<file path="src/rtl/pwm_pkg.sv">
// -----------------------------------------------------------------------------
// pwm_pkg
// Shared definitions for the PWM duty-ramp block.
// - Duty width and the default duty clamp.
// - Ramp state encoding.
// - System clock rate, used to derive STEP_TICKS from a step period.
// - A helper that clamps a requested duty.
// -----------------------------------------------------------------------------
package pwm_pkg;

  localparam int DUTY_W   = 8;
  localparam int DUTY_MAX = 100;
  localparam int CLK_HZ   = 100_000_000;

  typedef enum logic [2:0] {
    ST_IDLE = 3'd0,
    ST_HOLD = 3'd1,
    ST_UP   = 3'd2,
    ST_DN   = 3'd3,
    ST_STOP = 3'd4
  } ramp_state_e;

  function automatic logic [DUTY_W-1:0] clamp_duty(input logic [DUTY_W-1:0] v,
                                                   input logic [DUTY_W-1:0] vmax);
    return (v > vmax) ? vmax : v;
  endfunction

endpackage

</file>
<file path="src/rtl/pwm_tick_gen.sv">
// -----------------------------------------------------------------------------
// pwm_tick_gen
// STEP_TICKS prescaler: counts 0..STEP_TICKS-1 while enabled and emits a
// one-cycle terminal pulse on the last count.
// Ports:
//   I_clk   system clock
//   I_rst_n synchronous active-low reset
//   I_clr   synchronous clear (wins over counting, suppresses the pulse)
//   I_en    count enable; the counter is held at 0 while low
//   O_tick  one-cycle terminal-count pulse
// -----------------------------------------------------------------------------
module pwm_tick_gen #(
  parameter int unsigned STEP_TICKS = 1_000_000
) (
  input  logic I_clk,
  input  logic I_rst_n,
  input  logic I_clr,
  input  logic I_en,
  output logic O_tick
);

  localparam logic [31:0] TERM = 32'(STEP_TICKS - 1);

  logic [31:0] cnt_q;
  logic [31:0] cnt_d;

  // >= rather than == so a corrupted count can never run past the terminal value
  assign O_tick = I_en && !I_clr && (cnt_q >= TERM);

  always_comb begin
    cnt_d = cnt_q;
    if (I_clr || !I_en || O_tick) begin
      cnt_d = '0;
    end else begin
      cnt_d = cnt_q + 32'd1;
    end
  end

  always_ff @(posedge I_clk) begin
    if (!I_rst_n) begin
      cnt_q <= '0;
    end else begin
      cnt_q <= cnt_d;
    end
  end

endmodule

</file>
<file path="src/rtl/pwm_duty_ramp.sv">
// -----------------------------------------------------------------------------
// pwm_duty_ramp
// Slew-limited duty generator for the PWM output stage. A target duty is
// accepted over valid/ready; the output duty then moves toward it by one
// percent every STEP_TICKS clocks.
// Optional feature macro: PWM_RAMP_SOFTSTOP_EN -- when defined, dropping I_en
// ramps the duty down to 0 (STOP state) instead of cutting it at once.
// Ports:
//   I_clk, I_rst_n       clock, synchronous active-low reset
//   I_en                 block enable
//   I_target_vld/I_target, O_target_rdy   target handshake (clamped to DUTY_MAX)
//   O_duty               current duty 0..DUTY_MAX
//   O_pwm_en             PWM stage enable
//   O_busy               high while ramping (UP/DN/STOP)
//   O_done               one-cycle pulse when the duty lands on the target
//   O_clamp              one-cycle pulse when an accepted target was clamped
// -----------------------------------------------------------------------------
module pwm_duty_ramp #(
  parameter int unsigned STEP_TICKS = 1_000_000,
  parameter int unsigned DUTY_MAX   = pwm_pkg::DUTY_MAX
) (
  input  logic       I_clk,
  input  logic       I_rst_n,
  input  logic       I_en,
  input  logic       I_target_vld,
  input  logic [7:0] I_target,
  output logic       O_target_rdy,
  output logic [7:0] O_duty,
  output logic       O_pwm_en,
  output logic       O_busy,
  output logic       O_done,
  output logic       O_clamp
);

  import pwm_pkg::*;

  localparam logic [DUTY_W-1:0] DMAX = DUTY_W'(DUTY_MAX);
  localparam logic [DUTY_W-1:0] ONE  = DUTY_W'(1);

  ramp_state_e       state_q, state_d;
  logic [DUTY_W-1:0] target_q, target_d;
  logic [DUTY_W-1:0] duty_q, duty_d;
  logic              pwm_en_q, pwm_en_d;
  logic              done_q, done_d;
  logic              clamp_q, clamp_d;

  logic              xfer;
  logic              tick;
  logic              tick_clr;
  logic              tick_en;
  logic [DUTY_W-1:0] new_target;

  assign O_target_rdy = I_en && (state_q != ST_STOP);
  assign xfer         = I_target_vld && O_target_rdy;
  assign new_target   = clamp_duty(I_target, DMAX);
  assign tick_en      = (state_q == ST_UP) || (state_q == ST_DN) || (state_q == ST_STOP);

  pwm_tick_gen #(
    .STEP_TICKS(STEP_TICKS)
  ) u_tick_gen (
    .I_clk  (I_clk),
    .I_rst_n(I_rst_n),
    .I_clr  (tick_clr),
    .I_en   (tick_en),
    .O_tick (tick)
  );

  always_comb begin
    state_d  = state_q;
    target_d = target_q;
    duty_d   = duty_q;
    pwm_en_d = pwm_en_q;
    done_d   = 1'b0;
    clamp_d  = 1'b0;
    tick_clr = 1'b0;

    if (!I_en) begin
`ifdef PWM_RAMP_SOFTSTOP_EN
      if (state_q == ST_STOP) begin
        if (tick) begin
          if (duty_q != '0) duty_d = duty_q - ONE;
          if (duty_d == '0) begin
            state_d  = ST_IDLE;
            pwm_en_d = 1'b0;
            target_d = '0;
            done_d   = 1'b1;
          end
        end
      end else if (state_q != ST_IDLE) begin
        if (duty_q != '0) begin
          // target is kept so a re-enable can resume toward it
          state_d  = ST_STOP;
          tick_clr = 1'b1;
        end else begin
          state_d  = ST_IDLE;
          pwm_en_d = 1'b0;
          target_d = '0;
        end
      end
`else
      state_d  = ST_IDLE;
      duty_d   = '0;
      pwm_en_d = 1'b0;
      target_d = '0;
`endif
    end else begin
      case (state_q)
        ST_IDLE: begin
          state_d  = ST_HOLD;
          pwm_en_d = 1'b1;
          target_d = '0;
          duty_d   = '0;
        end
`ifdef PWM_RAMP_SOFTSTOP_EN
        ST_STOP: begin
          tick_clr = 1'b1;
          if (target_q > duty_q)      state_d = ST_UP;
          else if (target_q < duty_q) state_d = ST_DN;
          else                        state_d = ST_HOLD;
        end
`endif
        ST_UP: begin
          if (tick) begin
            if (duty_q < target_q) duty_d = duty_q + ONE;
            if (duty_d >= target_q) begin
              state_d = ST_HOLD;
              done_d  = 1'b1;
            end
          end
        end
        ST_DN: begin
          if (tick) begin
            if (duty_q > target_q) duty_d = duty_q - ONE;
            if (duty_d <= target_q) begin
              state_d = ST_HOLD;
              done_d  = 1'b1;
            end
          end
        end
        default: ;
      endcase

      // A transfer overrides any step scheduled for this cycle; direction is
      // taken from the duty currently on the output so it never jumps.
      if (xfer) begin
        duty_d   = duty_q;
        done_d   = 1'b0;
        target_d = new_target;
        clamp_d  = (I_target > DMAX);
        tick_clr = 1'b1;
        if (new_target > duty_q) begin
          state_d = ST_UP;
        end else if (new_target < duty_q) begin
          state_d = ST_DN;
        end else begin
          state_d = ST_HOLD;
          done_d  = 1'b1;
        end
      end
    end
  end

  always_ff @(posedge I_clk) begin
    if (!I_rst_n) begin
      state_q  <= ST_IDLE;
      target_q <= '0;
      duty_q   <= '0;
      pwm_en_q <= 1'b0;
      done_q   <= 1'b0;
      clamp_q  <= 1'b0;
    end else begin
      state_q  <= state_d;
      target_q <= target_d;
      duty_q   <= duty_d;
      pwm_en_q <= pwm_en_d;
      done_q   <= done_d;
      clamp_q  <= clamp_d;
    end
  end

  assign O_duty   = duty_q;
  assign O_pwm_en = pwm_en_q;
  assign O_busy   = tick_en;
  assign O_done   = done_q;
  assign O_clamp  = clamp_q;

endmodule

</file>
<file path="config.mk">
export PLATFORM = ihp-sg13g2
export DESIGN_NAME = pwm_duty_ramp
export DESIGN_NICKNAME = d
export VERILOG_FILES = /design/src/rtl/pwm_pkg.sv /design/src/rtl/pwm_tick_gen.sv /design/src/rtl/pwm_duty_ramp.sv
export SDC_FILE = /design/constraint.sdc
export NUM_CORES = 1
export LEC_CHECK = 0
export ABC_AREA = 1
export BUFFER_PORTS_ARGS = -buffer_cell sg13g2_buf_2
export CAP_MARGIN = 10
export CELL_PAD_IN_SITES_DETAIL_PLACEMENT = 1
export CELL_PAD_IN_SITES_GLOBAL_PLACEMENT = 2
export CORE_ASPECT_RATIO = 1.25
export CORE_UTILIZATION = 35
export CTS_BUF_LIST = sg13g2_buf_4
export CTS_CLUSTER_DIAMETER = 60
export DETAILED_ROUTE_END_ITERATION = 12
export HOLD_SLACK_MARGIN = 0.03
export PLACE_DENSITY_LB_ADDON = 0.1
export SYNTH_ARGS = -nofsm -noshare
export SYNTH_HDL_FRONTEND = slang
export SYNTH_SLANG_ARGS = --single-unit
</file>
<file path="constraint.sdc">
create_clock -name I_clk -period 1.9 [get_ports I_clk]
set_clock_uncertainty 0.15 [all_clocks]
set_input_delay 0.19 -clock I_clk [delete_from_list [all_inputs] [get_ports I_clk]]
set_output_delay 0.19 -clock I_clk [all_outputs]
set_load 0.01 [all_outputs]
</file>
==> results of run 1 <==
## cells in the final DEF (no fill, tap or decap), types with 4 or more instances in the layout
master    Yosys  routed
xnor2_1      11      11
dfrbpq_2      0      12
buf_1         4     158
nor2b_1       5       4
nand3_1      20      20
nor2b_2       4       5
tiehi         1      52
a22oi_1       7       7
nor3_2        1      19
nand2_2       7      31
o21ai_1      17      17
nand2b_1      7       7
nor2_1       53      42
buf_2         0      41
inv_2         2      10
buf_8         2       5
inv_1        56      50
nor4_1        7       6
nand4_1       4       4
a21oi_2       0       7
nor2_2        4      15
buf_4         0       9
dfrbpq_1     52      40
a21oi_1      32      25
nor3_1       23       5
tielo         1      12
nand2_1      72      48
## timing repair
| action | 4_1_cts | 5_1_grt |
|---|---|---|
| pin swaps | 27 | 30 |
| setup endpoints to repair | 28 | 31 |
| hold buffers | 3 | 0 |
| gates resized for setup | 33 | 71 |
| endpoints found under the hold margin | 3 | 0 |
| setup buffers | 86 | 34 |
## final cells by class
cell class	count	area share, %
Multi-Input combinational cell	283	34.44
Sequential cell	52	31.40
Timing Repair Buffer	210	22.27
Tie cell	64	5.678
Inverter	59	4.347
Clock buffer	9	1.597
Clock inverter	4	0.2661
## flip-flops by register name, summed over array words and instances, names as in the netlist
name,cells
O_done,1
state_q,2
u_tick_gen.cnt_q,32
O_pwm_en,1
target_q,7
O_duty,8
O_clamp,1
## metrics by stage
step / std cells / total power, mW
after global routing: 681 / 2.393
after detailed placement: 571 / 1.821
final: 681 / 2.298
after CTS: 667 / 2.281
after global placement: 571 / 1.815
after floorplan: 464 / 1.698
## worst register-to-register path, stage delays in order, from the launching register on
cell and delay (ps):
dfrbpq_2 210, inv_1 40, nand2_2 40, and2_1 110
nand2_2 60, nor2_2 90, nand2_2 70, nand2_2 40
nand4_1 160, nor3_2 160, buf_2 130, nand2_2 60
nand2b_1 60, nand2_2 50, nor2_2 60, nand3_1 90
nand2_2 60, nand3_1 110, nand2_1 60, nor2_1 40
nor2b_1 50
## power groups by stage
stage               logic [mW]  clock network, mW  registers (mW)
global placement         0.291                  0            1.52
CTS                      0.336              0.441            1.50
finish                   0.367              0.426            1.51
detailed placement       0.297                  0            1.52
global route             0.414              0.475            1.50
floorplan                0.172                  0            1.53
## cells by family after synthesis
kind of cell	share of synthesized area, %
and+or+nand+nor	32.57
AOI/OAI and AO/OA	9.770
buffers and inverters	7.422
xor gates and xnor gates	3.446
other	0.2651
DFF	46.52
## how the worst min path moves through the flow
stage                          end                 from  slack [ps]
2_1_floorplan  u_tick_gen.cnt_q[0]  u_tick_gen.cnt_q[0]         100
3_3_place_gp              O_pwm_en             O_pwm_en         140
3_5_place_dp              O_pwm_en             O_pwm_en         140
4_1_cts                    O_clamp         I_target_vld          50
5_1_grt                target_q[6]          I_target[7]          40
6_report               target_q[6]          I_target[7]          60
## per-layer routing
layer	global-route usage [%]	vias to the layer above	share of wire [%]
Metal3	9.351	64	35
Metal2	21.61	1511	63
Metal5	0	-	0
Metal1	-	1834	-
Metal4	0.1067	0	1.9
==> results.yml, run 1 <==
clock_tree:
  clk_pin_slew_ps: 50
  clockRootBuffer: "buf_4"
  cts-htree-levels: 3
  cts_max_path_buffers: 2
  numCtsBuffers: 9
  cts_tree: "built"
  clk_latency_ps: 240
  clkSinkCount: 52
power:
  leakagePower_nw: 392.0
  ir_worst_vdd_uv: 3411
  intPower_mw: 1.833
  netSwitchingFraction_pct: 20.23
  power.switching_mw: 0.4649
  sequentialPowerShare_pct: 65.5
  power_frac_clock_pct: 18.6
  combPwrFrac_pct: 16.0
  powerDensity_nw_per_um2: 280.9
logic_synthesis:
  ys_warn_count: 1
  yosys_register_bits: 52
  synthTopCellsByCount: "nand2_1, inv_1, nor2_1, dfrbpq_1, a21oi_1"
  yosys.area.top_type: "dfrbpq_1"
  synth.most_common_cell: "nand2_1"
  synthTopCellsByArea: "dfrbpq_1, nand2_1, nor2_1"
  yosys.area.top_type_share_pct: 46.52
  synth_area_um2: 5476
  ys_seq_area_share_pct: 46.52
  syn_avg_cell_area_um2: 13.62
  synthFlopType: "dfrbpq_1"
  synth_cell_types: 29
  synth_cells: 402
layout:
  regArea_um2: 2569
  fin_area_um2: 8181
  fill_cells: 1173
  area_growth_pct: 49.40
  insertedDiodeCount: 0
  drive_above_1_share_pct: 23.64
  nets: 691
  multi_input_area_um2: 2818
  utilization_pct: 53.99
setup_path:
  cpMostUsedCell: "nand2_2"
  critPathCaptureType: "flop"
  worstPathRequired_ps: 1870
  arrival_ps: 1990
  r2r_start: "target_q[6]"
  critPathKind: "reg -> reg"
  critical_path_buf_inv_count: 2
  worstSetupStartpoint: "target_q[6]"
  critPathMaxStageDelay_ps: 210
  path_cells: "inv_1 > nand2_2 > and2_1 > nand2_2 > nor2_2 > nand2_2 > nand2_2 > nand4_1 > nor3_2 > buf_2 > nand2_2 > nand2b_1 > nand2_2 > nor2_2 > nand3_1 > nand2_2 > nand3_1 > nand2_1 > nor2_1 > nor2b_1"
  r2r-end: "state_q[0]"
  start_kind: "flop"
  rrSetupSlack_ps: -120
  slowest_stage: "dfrbpq_2"
  cp_max_fo: 3
  crit_path_end: "state_q[0]"
  r2r_cells: 20
  crit_family: "simple AND/OR/NAND/NOR gates"
  cp.depth: 20
place:
  pre_cts_ws_ps: -191.3
  portBuffers: 24
  postPlaceCellArea_um2: 6791
  place_congestion: 0.5121
  dp_hpwl_um: 9837
floorplan:
  tap_cells: 0
  die_h_um: 174.8
  io_pins: 25
  start_util_pct: 36.14
  die_w_um: 146.9
  die-area_um2: 25680
  num_rows: 36
  core_um2: 15150
detailed_routing:
  wl_per_cell_um: 20.53
  first_pass_iters: 7
  wl_metal3_um: 4962
  vias: 3409
  viasPerCell: 5.006
  ant_nets: 0
  routed_wl_um: 13980
  drcViolationCount: 0
  metal4_length_um: 262
  drt_iter0_markers: 146
  wl_metal2_um: 8757
sta:
  maxSlewHeadroom_pct: 85.61
  hold_viol: 0
  tightest_slew_ps: 360.7
  final_max_slew_viol_count: 0
  tns_ps: -712.1
  drv_fanout: 0
  rsz0062_at_grt: "yes"
  hold_ws_ps: 57.92
  layout_min_cycle_time_ps: 2024
  max_freq_mhz: 494.1
  setup_viol: 13
  layout_setup_ws_ps: -123.7
  fin_crit_sh_pct: 106.5
global_route:
  grt_pass1_wl_um: 21730
  grt_max_degree: 9
  grt_usage_pct: 7.395
  global_route.overflow_total: 0
  grt_pass1_vias: 3510
  antenna_found_initial: 0
status:
  outcome: "finished with violations"
  violations: "negative setup slack"
hold_path:
  hp-class: "in -> reg"
  hold_depth: 3
run:
  cap_violations: 0
Power figures use the tool's default switching activity.
==> run 2: changes to the inputs <==
--- a/config.mk
+++ b/config.mk
@@ -6,7 +6,7 @@
 export NUM_CORES = 1
 export LEC_CHECK = 0
 export ABC_AREA = 1
-export BUFFER_PORTS_ARGS = -buffer_cell sg13g2_buf_2
+export BUFFER_PORTS_ARGS = -buffer_cell sg13g2_buf_4
 export CAP_MARGIN = 10
 export CELL_PAD_IN_SITES_DETAIL_PLACEMENT = 1
 export CELL_PAD_IN_SITES_GLOBAL_PLACEMENT = 2
==> results.yml, run 2 (synthesized netlist as in run 1, its figures left out) <==
layout:
  regArea_um2: 2567
  fill_cells: 1117
  regMostFlops: "u_tick_gen.cnt_q"
  nets: 644
  area_growth_pct: 45.00
  fin_area_um2: 7940
  largest_reg_flops: 32
  final_cell_mix: "buf_1, tiehi, inv_1"
  multi_input_area_um2: 2841
  drive_above_1_share_pct: 25.55
  insertedDiodeCount: 0
  final_common_cell: "buf_1"
sta:
  final_max_slew_viol_count: 0
  tightest_slew_ps: 352.4
  rsz0062_at_grt: "yes"
  fin_crit_sh_pct: 106.9
  layout_min_cycle_time_ps: 2031
  setup_viol: 5
  layout_setup_ws_ps: -130.9
  maxSlewHeadroom_pct: 85.94
  max_freq_mhz: 492.4
  hold_viol: 0
  tns_ps: -369.3
  drv_fanout: 0
setup_path:
  r2r_start: "target_q[5]"
  critPathMaxStageDelay_ps: 200
  r2r_cells: 19
  slowest_stage: "dfrbpq_2"
  critical_path_buf_inv_count: 3
  arrival_ps: 2000
  path_cells: "inv_2 > nand2_2 > nor2b_2 > nand2_2 > nor2_2 > nand2_2 > nand2_2 > nand4_1 > buf_2 > nor3_2 > nand3_1 > buf_2 > o21ai_1 > nand3_1 > nand2_2 > nand3_1 > nand2_1 > nor2_1 > nor2b_1"
  start_kind: "flop"
  cp_max_fo: 3
  critPathKind: "reg -> reg"
  worstPathRequired_ps: 1870
  r2r-end: "state_q[0]"
  cpMostUsedCell: "nand2_2"
  critPathCaptureType: "flop"
  rrSetupSlack_ps: -130
  crit_family: "simple AND/OR/NAND/NOR gates"
clock_tree:
  cts_tree: "built"
  numCtsBuffers: 9
  cts-htree-levels: 3
  clk_pin_slew_ps: 50
  cts_max_path_buffers: 2
  clkSinkCount: 52
  clockRootBuffer: "buf_4"
  clk_latency_ps: 240
hold_path:
  hp-class: "in -> reg"
  hold_depth: 3
  hp-start: "I_target[7]"
  min_to: "target_q[6]"
global_route:
  global_route.overflow_total: 0
  antenna_found_initial: 0
  grt_max_degree: 9
  grt_pass1_vias: 3311
  grt_pass1_wl_um: 20320
  grt_usage_pct: 6.956
place:
  portBuffers: 24
  pre_cts_ws_ps: -222.1
  postPlaceCellArea_um2: 6909
  place_congestion: 0.5074
  dp_hpwl_um: 9742
floorplan:
  core_um2: 15150
  tap_cells: 0
  die_h_um: 174.8
  num_rows: 36
  die-area_um2: 25680
  start_util_pct: 36.14
  die_w_um: 146.9
  io_pins: 25
detailed_routing:
  vias: 3137
  ant_nets: 0
  first_pass_iters: 4
  viasPerCell: 4.948
  routed_wl_um: 13110
  wl_per_cell_um: 20.68
  drt_iter0_markers: 95
  drcViolationCount: 0
status:
  violations: "negative setup slack"
  outcome: "finished with violations"
power:
  ir_worst_vdd_uv: 7070
  powerDensity_nw_per_um2: 289.5
  leakagePower_nw: 422.1
run:
  cap_violations: 0
## run 2: cell count changes in the layout (fill, tap and decap cells not counted), sizes merged
cell,previous run,this run
dlygate4sd3,3,4
buf,216,168
## run 2: worst max-delay path by stage
stage                      from    endpoint  slack [ps]  depth (start not counted)
floorplan             O_duty[3]  state_q[0]         -60                         17
global placement    target_q[3]      O_done        -200                         18
detailed placement  target_q[3]      O_done        -220                         18
CTS                 target_q[3]  state_q[1]         -70                         19
global route        target_q[5]  state_q[0]        -340                         19
finish              target_q[5]  state_q[0]        -130                         19
## run 2: area by class of cell
class | instances | share of cell area (%)
clock inverter | 4 | 0.2742
multi-input combinational | 283 | 35.79
sequential | 52 | 32.34
clock buffer | 9 | 1.645
inverter | 59 | 4.570
timing repair buffer | 163 | 19.54
tie | 64 | 5.850
## run 2: worst min-delay path: stages
cell and delay [ps]:
buf_4 60, o21ai_1 80, a21oi_1 70
## run 2: power breakdown
group | switching (mW) | internal, mW
Clock | 0.245 | 0.181
Combinational | 0.207 | 0.160
Sequential | 0.00926 | 1.50
## run 2: through the flow
step / utilization, % / hold slack [ps] / cells / total power, mW
global placement: 45.59 / 141.8 / 571 / 1.828
finish: 52.39 / 63.09 / 634 / 2.299
detailed placement: 45.59 / 144.4 / 571 / 1.832
CTS: 49.92 / 49.75 / 627 / 2.293
global route: 52.39 / 41.38 / 634 / 2.403
floorplan: - / 96.26 / 464 / 1.698
## run 2: what timing repair did
action,4_1_cts,5_1_grt
hold buffers,4,0
setup buffers,39,18
setup endpoints to repair,13,31
gates resized for setup,42,60
hold endpoints to repair,3,0
pin swaps,22,26
## run 2: layer usage
layer	vias up	wire [µm]	track usage (%)
Metal4	0	160	0
Metal5	-	0	0
Metal3	27	4910	9.542
Metal2	1373	8039	19.46
Metal1	1737	-	-
==> run 3: changes to the inputs <==
--- a/config.mk
+++ b/config.mk
@@ -16,6 +16,7 @@
 export CTS_CLUSTER_DIAMETER = 60
 export DETAILED_ROUTE_END_ITERATION = 12
 export HOLD_SLACK_MARGIN = 0.03
+export MAX_ROUTING_LAYER = Metal4
 export PLACE_DENSITY_LB_ADDON = 0.1
 export SYNTH_ARGS = -nofsm -noshare
 export SYNTH_HDL_FRONTEND = slang
==> results.yml, run 3 (synthesized netlist as in run 1, its figures left out) <==
status:
  outcome: "finished with violations"
  violations: "negative setup slack"
setup_path:
  r2r_start: "target_q[5]"
  critPathCaptureType: "flop"
  critPathKind: "reg -> reg"
  r2r_cells: 19
  rrSetupSlack_ps: -130
  cp_max_fo: 3
  r2r-end: "state_q[0]"
  start_kind: "flop"
  arrival_ps: 2010
  worstPathRequired_ps: 1880
detailed_routing:
  routed_wl_um: 13120
  drt_iter0_markers: 101
  first_pass_iters: 4
  viasPerCell: 4.973
  vias: 3153
  ant_nets: 0
  drcViolationCount: 0
  wl_per_cell_um: 20.69
layout:
  final_cell_mix: "buf_1, tiehi, inv_1"
  regMostFlops: "u_tick_gen.cnt_q"
  drive_above_1_share_pct: 25.55
  stdcell_count: 634
  fill_cells: 1117
  nets: 644
  area_growth_pct: 45.00
  final_common_cell: "buf_1"
  utilization_pct: 52.39
  insertedDiodeCount: 0
  largest_reg_flops: 32
global_route:
  grt.busiest_layer: "Metal2"
  grt_util_metal4_pct: 0
  grt_pass1_wl_um: 20400
  global_route.overflow_total: 0
  antenna_found_initial: 0
  grt_pass1_vias: 3319
  grtUsagemetal3_pct: 9.542
  grt_usage_pct: 9.655
  grt_max_degree: 9
  globalRoutemetal2Util_pct: 19.46
sta:
  setup_viol: 5
  rsz0062_at_grt: "yes"
  hold_viol: 0
  tightest_slew_ps: 332.6
  maxSlewHeadroom_pct: 86.74
  fin_crit_sh_pct: 107.0
  drv_fanout: 0
  max_freq_mhz: 492.0
  layout_setup_ws_ps: -132.6
  final_max_slew_viol_count: 0
  layout_min_cycle_time_ps: 2033
clock_tree:
  clk_latency_ps: 240
  numCtsBuffers: 9
  clockRootBuffer: "buf_4"
  cts_tree: "built"
  cts-htree-levels: 3
  cts_max_path_buffers: 2
  clkSinkCount: 52
  clk_pin_slew_ps: 50
floorplan:
  die-area_um2: 25680
  io_pins: 25
  die_w_um: 146.9
  start_util_pct: 36.14
  tap_cells: 0
  die_h_um: 174.8
  num_rows: 36
  core_um2: 15150
place:
  post-place-cells: 571
  dp_hpwl_um: 9742
  portBuffers: 24
  place_congestion: 0.6289
hold_path:
  hp-class: "in -> reg"
  hold_depth: 5
  hp-start: "I_target[3]"
  min_to: "target_q[3]"
run:
  cap_violations: 0
power:
  leakagePower_nw: 422.1
  ir_worst_vdd_uv: 7211
  powerDensity_nw_per_um2: 290.1
[run 3: cell counts in the layout (fill, tap and decap cells not counted)]
No cell type changed its count.
[run 3: layout make-up]
type	instances	area [µm²]	share of cell area (%)
Multi-Input combinational cell	283	2841	35.79
Clock inverter	4	21.77	0.2742
Timing Repair Buffer	163	1551	19.54
Inverter	59	362.9	4.570
Tie cell	64	464.5	5.850
Sequential cell	52	2567	32.34
Clock buffer	9	130.6	1.645
[run 3: worst max path at each step]
stage	to	cells after the start	start	slack (ps)
floorplan	state_q[0]	17	O_duty[3]	-60
global placement	O_done	18	target_q[3]	-200
detailed placement	O_done	18	target_q[3]	-220
CTS	state_q[1]	19	target_q[3]	-70
global route	state_q[0]	19	target_q[5]	-330
finish	state_q[0]	19	target_q[5]	-130
[run 3: worst max-delay path, cell delays in order (launching register included)]
cell and delay, ps:
dfrbpq_2 200, inv_2 30, nand2_2 40, nor2b_2 110, nand2_2 60, nor2_2 80
nand2_2 60, nand2_2 40, nand4_1 100, buf_2 110, nor3_2 130, nand3_1 130
buf_2 110, o21ai_1 130, nand3_1 120, nand2_2 60, nand3_1 100, nand2_1 50
nor2_1 40, nor2b_1 50
[run 3: routing by layer]
metal	wire length [µm]	vias up
Metal3	4868	33
Metal2	8103	1380
Metal4	148	0
Metal1	-	1740
Metal5	0	-
[run 3: where the power goes]
part	total [mW]	internal (mW)	switching (mW)
clock network	0.431	0.181	0.249
registers	1.51	1.50	0.00943
logic	0.367	0.160	0.207
total	2.30	1.84	0.466
[run 3: timing repair]
action,4_1_cts,5_1_grt
gates resized for setup,42,60
pin swaps,22,26
hold buffers,4,0
endpoints found under the setup margin,13,31
cloned,0,0
endpoints found under the hold margin,3,0
setup buffers,39,18
[run 3: stage by stage]
step	power (mW)	setup TNS [ps]	cell area [µm²]	worst slack (ps)	hold slack, ps
2_1_floorplan	1.698	-107.7	5946	-59.64	96.26
3_3_place_gp	1.828	-552.6	6909	-200.9	141.8
3_5_place_dp	1.832	-1075	6909	-222.1	144.4
4_1_cts	2.293	-201.2	7564	-70.83	49.75
5_1_grt	2.402	-3855	7940	-329.1	43.83
6_report	2.303	-370.7	7940	-132.6	67.38
